## src/rtl/writeback_stage.sv

```systemverilog
// writeback_stage: registers memory-stage results and commits them to the register file one cycle later
module writeback_stage #(
    parameter int DATA_W = 32,
    parameter int NREG   = 32,
    parameter int ADDR_W = 5,
    parameter int CNT_W  = 16
) (
    input  logic              clk,
    input  logic              rst_n,
    input  logic              enable,
    input  logic              mem_wb,
    input  logic [ADDR_W-1:0] mem_dst,
    input  logic [DATA_W-1:0] mem_data,
    input  logic [ADDR_W-1:0] rs1_addr,
    input  logic [ADDR_W-1:0] rs2_addr,
    output logic [DATA_W-1:0] rs1_data,
    output logic [DATA_W-1:0] rs2_data,
    output logic              commit_valid,
    output logic [ADDR_W-1:0] commit_dst,
    output logic [DATA_W-1:0] commit_data,
    output logic [CNT_W-1:0]  wb_count
);

    logic              valid_q, valid_d;
    logic [ADDR_W-1:0] dst_q, dst_d;
    logic [DATA_W-1:0] data_q, data_d;
    logic [CNT_W-1:0]  cnt_q, cnt_d;
    logic [DATA_W-1:0] regs_q [NREG];
    logic [DATA_W-1:0] regs_d [NREG];

    // x0 reads zero; the pending commit is forwarded so no stale window exists
    function automatic logic [DATA_W-1:0] read_port(input logic [ADDR_W-1:0] a);
        return (a == '0) ? '0 : (valid_q && a == dst_q) ? data_q : regs_q[a];
    endfunction

    // commit the held result and capture the next one; everything holds on stall
    always_comb begin
        valid_d = valid_q;
        dst_d   = dst_q;
        data_d  = data_q;
        cnt_d   = cnt_q;
        regs_d  = regs_q;
        if (enable) begin
            if (valid_q) begin
                regs_d[dst_q] = data_q;
                cnt_d = (cnt_q == '1) ? cnt_q : cnt_q + CNT_W'(1);
            end
            valid_d = mem_wb && (mem_dst != '0);
            dst_d   = mem_dst;
            data_d  = mem_data;
        end
    end

    // state registers; reset drops any pending commit
    always_ff @(posedge clk or negedge rst_n) begin
        if (!rst_n) begin
            valid_q <= 1'b0;
            dst_q   <= '0;
            data_q  <= '0;
            cnt_q   <= '0;
            regs_q  <= '{default: '0};
        end else begin
            valid_q <= valid_d;
            dst_q   <= dst_d;
            data_q  <= data_d;
            cnt_q   <= cnt_d;
            regs_q  <= regs_d;
        end
    end

    assign rs1_data     = read_port(rs1_addr);
    assign rs2_data     = read_port(rs2_addr);
    assign commit_valid = valid_q;
    assign commit_dst   = dst_q;
    assign commit_data  = data_q;
    assign wb_count     = cnt_q;

endmodule

```

## config.mk

```make
export PLATFORM = asap7
export DESIGN_NAME = writeback_stage
export DESIGN_NICKNAME = d
export VERILOG_FILES = /design/src/rtl/writeback_stage.sv
export SDC_FILE = /design/constraint.sdc
export NUM_CORES = 2
export LEC_CHECK = 0
export BUFFER_PORTS_ARGS = -buffer_cell BUFx2_ASAP7_75t_R
export CAP_MARGIN = 20
export CELL_PAD_IN_SITES_DETAIL_PLACEMENT = 2
export CELL_PAD_IN_SITES_GLOBAL_PLACEMENT = 2
export CORE_UTILIZATION = 47
export CORNER = WC
export DETAILED_ROUTE_END_ITERATION = 8
export GPL_TIMING_DRIVEN = 0
export PLACE_DENSITY = 0.9
export SETUP_SLACK_MARGIN = 20.0
export SYNTH_ARGS = -nofsm -noshare
export SYNTH_HDL_FRONTEND = slang
export SYNTH_SLANG_ARGS = --single-unit
export TNS_END_PERCENT = 5
```

## constraint.sdc

```tcl
# times in ps, capacitances in fF
create_clock -name clk -period 1015 [get_ports clk]
set_clock_uncertainty 10 [all_clocks]
set_input_delay 203 -clock clk [delete_from_list [all_inputs] [get_ports clk]]
set_output_delay 203 -clock clk [all_outputs]
set_load 0.5 [all_outputs]
```

==> results.txt <==
----------------------------------------------------
[Run status]
  Outcome ... finished, violations left
  Failing checks ... setup timing

[Die]
  Starting utilization of the core area ... 0.473
  Die width ... around 48 um
  Standard cell core area ... between 0.002 and 0.0025 mm^2
  Row count ... roughly 170
  Count of pins on the block boundary ... between 150 and 200
  Die extent in y ... around 48 um
  Floorplan die area ... 0.00229 mm^2

[Place]
  Number of buffers added on ports ... ~160
  Pre-CTS setup slack ... -102 ps
  Routability Congestion ... 0.787
  Placed cell areas ... 0.00107 mm^2
  Detailed Place HPWL ... 40700 um

[Clock tree]
  Maximum number of buffers from clock root to sink ... 3
  Level count of the clock H-tree ... 3
  Number of sinks driven by the clock tree ... roughly 1100
  Later-pin clock latency in the skew report ... 147 ps
  Clock transition at path regs ... roughly 21 ps
  CTS Buf Count ... around 70
  Root Driver ... BUFx16f_ASAP7_75t_R
  Clock tree from TritonCTS ... done

[Timing]
  Final setup slack of the worst path ... -26.0 ps
  Rel. slew slack ... 0.0865
  Final worst path period need ... about 1000 ps
  Unrepaired setup endpoints after global routing ... true
  Measured slew at the worst slew-check pin ... between 200 and 300 ps
  Post-route fraction of the period consumed by the critical path ... 1.03
  Final Hold Fails ... 0
  Top achievable clock speed ... about 960 MHz
  Max Slew Vio Count ... 0
  Count of final setup violators ... 40

[Logic synthesis]
  Portion of the post-synthesis area used by sequential elements ... 0.413
  Cells after Synth ... approximately 7400
  Unique cell type count in the Yosys netlist ... 36
  Count of state elements after synthesis ... roughly 1100
  Post-Synthesis Cell Area ... 989 um^2
  Mapped Avg Cell Area ... 0.133 um^2
  Number of warnings issued by yosys ... 1

[Power]
  Part of the power in combinational logic ... 0.352
  Clock group share of total power ... 0.265
  Switch share ... 0.343
  Worst vdd ir ... roughly 1.4 mV
  PnR Total Power ... 3.72 mW
  Switching Power ... 1.28 mW
  Int Power ... between 2 and 2.5 mW
  Sequential cell fraction of total power ... 0.383
  Total power per unit cell area ... roughly 3400 mW/mm^2
  Leak pwr ... about 11000 nW

[Critical path]
  Worst Path Class, Setup ... in -> out
  Startpoint class of the critical path ... primary input
  Data required time at the worst endpoint ... about 800 ps
  Crit path capture type ... output port
  Crit Path Max Fanout ... 10
  Data arrival time of the critical path ... 828 ps

[Routing]
  WL final ... between 50000 and 60000 um
  DRC violation count after routing ... 0
  M4 wire length ... around 12000 um
  Vias per cell ... ~11
  Post-route antenna net violation count ... 0
  Number of vias in the routed layout ... 97700
  TritonRoute pass-1 iters ... 6
  M3 layer wire length in the routed design ... about 23000 um
  Drt wl/cell ... 5.89 um
  Count of routing violations after the opening detailed-route iteration ... 3530
  Routed length on M2 ... 13600 um
  Top layer reached by signal wires ... M7

[Finish]
  Count of inserted antenna diode cells ... 0
  Final cell area excluding filler cells ... 0.00111 mm^2
  Count of nets after finishing ... 8830
  Top library cells by usage in the layout, fill and taps aside ... 1348 x NAND2x1_ASAP7_75t_R, 1078 x DFFASRHQNx1_ASAP7_75t_R, 1078 x TIEHIx1_ASAP7_75t_R
  Leading cell type in the layout, fill and taps excluded ... NAND2x1_ASAP7_75t_R
  Filler cell count in the final layout ... between 10000 and 15000
  Utilization after layout ... 0.529
  Relative area change from synthesis to final layout ... 11.8%
  Share of layout cells above drive strength 1 ... 0.391

[Worst hold path]
  Min-Delay Path Class ... in -> async

[Global route]
  Global routing usage summed across all routing layers ... 0.274
  First-pass GRT wire length ... between 60000 and 70000 um
  Maximum number of pins on one net before global-route repair ... 68
  Aggregate global routing overflow ... 0
  Number of global-route vias before repair ... 78800

[Run]
  Count of maximum capacitance violations ... 0

----------------------------------------------------
## worst paths after layout
check,start,end,slack [ps],depth (start not counted)
hold reg to reg,wb_count[12],wb_count[12],89,1
hold / removal,rst_n,wb_count[10],49,1
setup / recovery,rs2_addr[0],rs2_data[31],-26,9
max in group asynchronous,rst_n,regs_q[900],417,6
setup reg to reg,commit_valid,regs_q[730],265,8
min in group clk,wb_count[12],wb_count[12],89,1
## sequential cells by signal (all words and copies together), names as in the netlist
register      count
commit_valid      1
commit_dst        5
commit_data      32
regs_q         1024
wb_count         16
## synth_stat cells (all sizes together)
cell type,number,area share
NAND2,1349,0.12
DFFASRHQN,1078,0.41
OA21,1031,0.11
BUF,786,0.061
AO21,740,0.065
OA211,736,0.087
INV,651,0.029
AND2,391,0.035
OR3,142,0.013
OA33,131,0.019
AO221,70,0.010
AND3,69,0.0061
AO22,56,0.0074
OR2,28,0.0025
AOI22,24,0.0035
NOR2,24,0.0021
OR5,22,0.0026
AOI221,19,0.0039
AO32,18,0.0021
AOI211,18,0.0032
OR4,17,0.0018
AO222,15,0.0027
AOI21,10,0.0012
XNOR2,10,0.0016
XOR2,4,0.00065
AND4,3,0.00031
OAI21,3,0.00035
AND5,1,0.00012
NOR3,1,0.00016
OA22,1,0.00015
TIEHI,1,0.000044
## power groups by stage
stage | registers (mW) | clock network (mW) | logic [mW]
floorplan | 1.38 | 0 | 0.951
global placement | 1.48 | 0 | 1.21
detailed placement | 1.43 | 0 | 1.24
CTS | 1.41 | 0.969 | 1.25
global route | 1.43 | 1.00 | 1.31
finish | 1.42 | 0.985 | 1.31
## per-stage QoR
stage | hold slack (ps) | TNS [ps] | instances
floorplan | 82.8 | 0 | 8526
global placement | 87.1 | -2990120 | 9111
detailed placement | 89.0 | -855 | 9128
CTS | 38.1 | 0 | 9250
global route | 46.6 | 0 | 9252
finish | 49.0 | -350 | 9252
## cell type report
type | count | area [um^2] | area share
Buffer | 786 | 61.8 | 0.0559
Multi-Input combinational cell | 4933 | 492 | 0.445
Clock inverter | 23 | 2.49 | 0.00225
Clock buffer | 97 | 33.2 | 0.0300
Timing Repair Buffer | 183 | 19.6 | 0.0177
Sequential cell | 1078 | 409 | 0.370
Tie cell | 1078 | 47.2 | 0.0426
Tap cell | 423 | 12.3 | 0.0112
Inverter | 651 | 28.6 | 0.0259
## cell families (layout without fill, tap and decap cells)
family | Yosys count | count (layout) | share of synthesized area
buffers and inverters | 1437 | 1740 | 0.0895
AND/OR/NAND/NOR | 2047 | 2047 | 0.182
other | 1 | 1078 | 0.0000442
AO/OA/AOI/OAI | 2872 | 2872 | 0.313
flip-flops | 1078 | 1078 | 0.413
XOR/XNOR | 14 | 14 | 0.00227
## worst max-delay path, stage by stage
cell and delay [ps]:
BUFx3_ASAP7_75t_R 35, INVx1_ASAP7_75t_R 65, BUFx2_ASAP7_75t_R 86, BUFx2_ASAP7_75t_R 85, OA211x2_ASAP7_75t_R 80, OA33x2_ASAP7_75t_R 72
AND3x1_ASAP7_75t_R 44, AO221x1_ASAP7_75t_R 79, BUFx2_ASAP7_75t_R 47
## layer usage
| layer | GRT usage | up-vias |
|---|---|---|
| M1 | - | 27200 |
| M2 | 0.519 | 53500 |
| M3 | 0.494 | 13800 |
| M4 | 0.210 | 2738 |
| M5 | 0.147 | 360 |
| M6 | 0.000406 | 19 |
| M7 | 0.00213 | - |
## what timing repair did
item,in CTS,in global routing
cloned,0,0
gates resized for setup,61,54
setup buffers,2,2
pin swaps,1,12
endpoints found under the setup margin,60,56
hold buffers,0,0
Power figures use the tool's default switching activity.
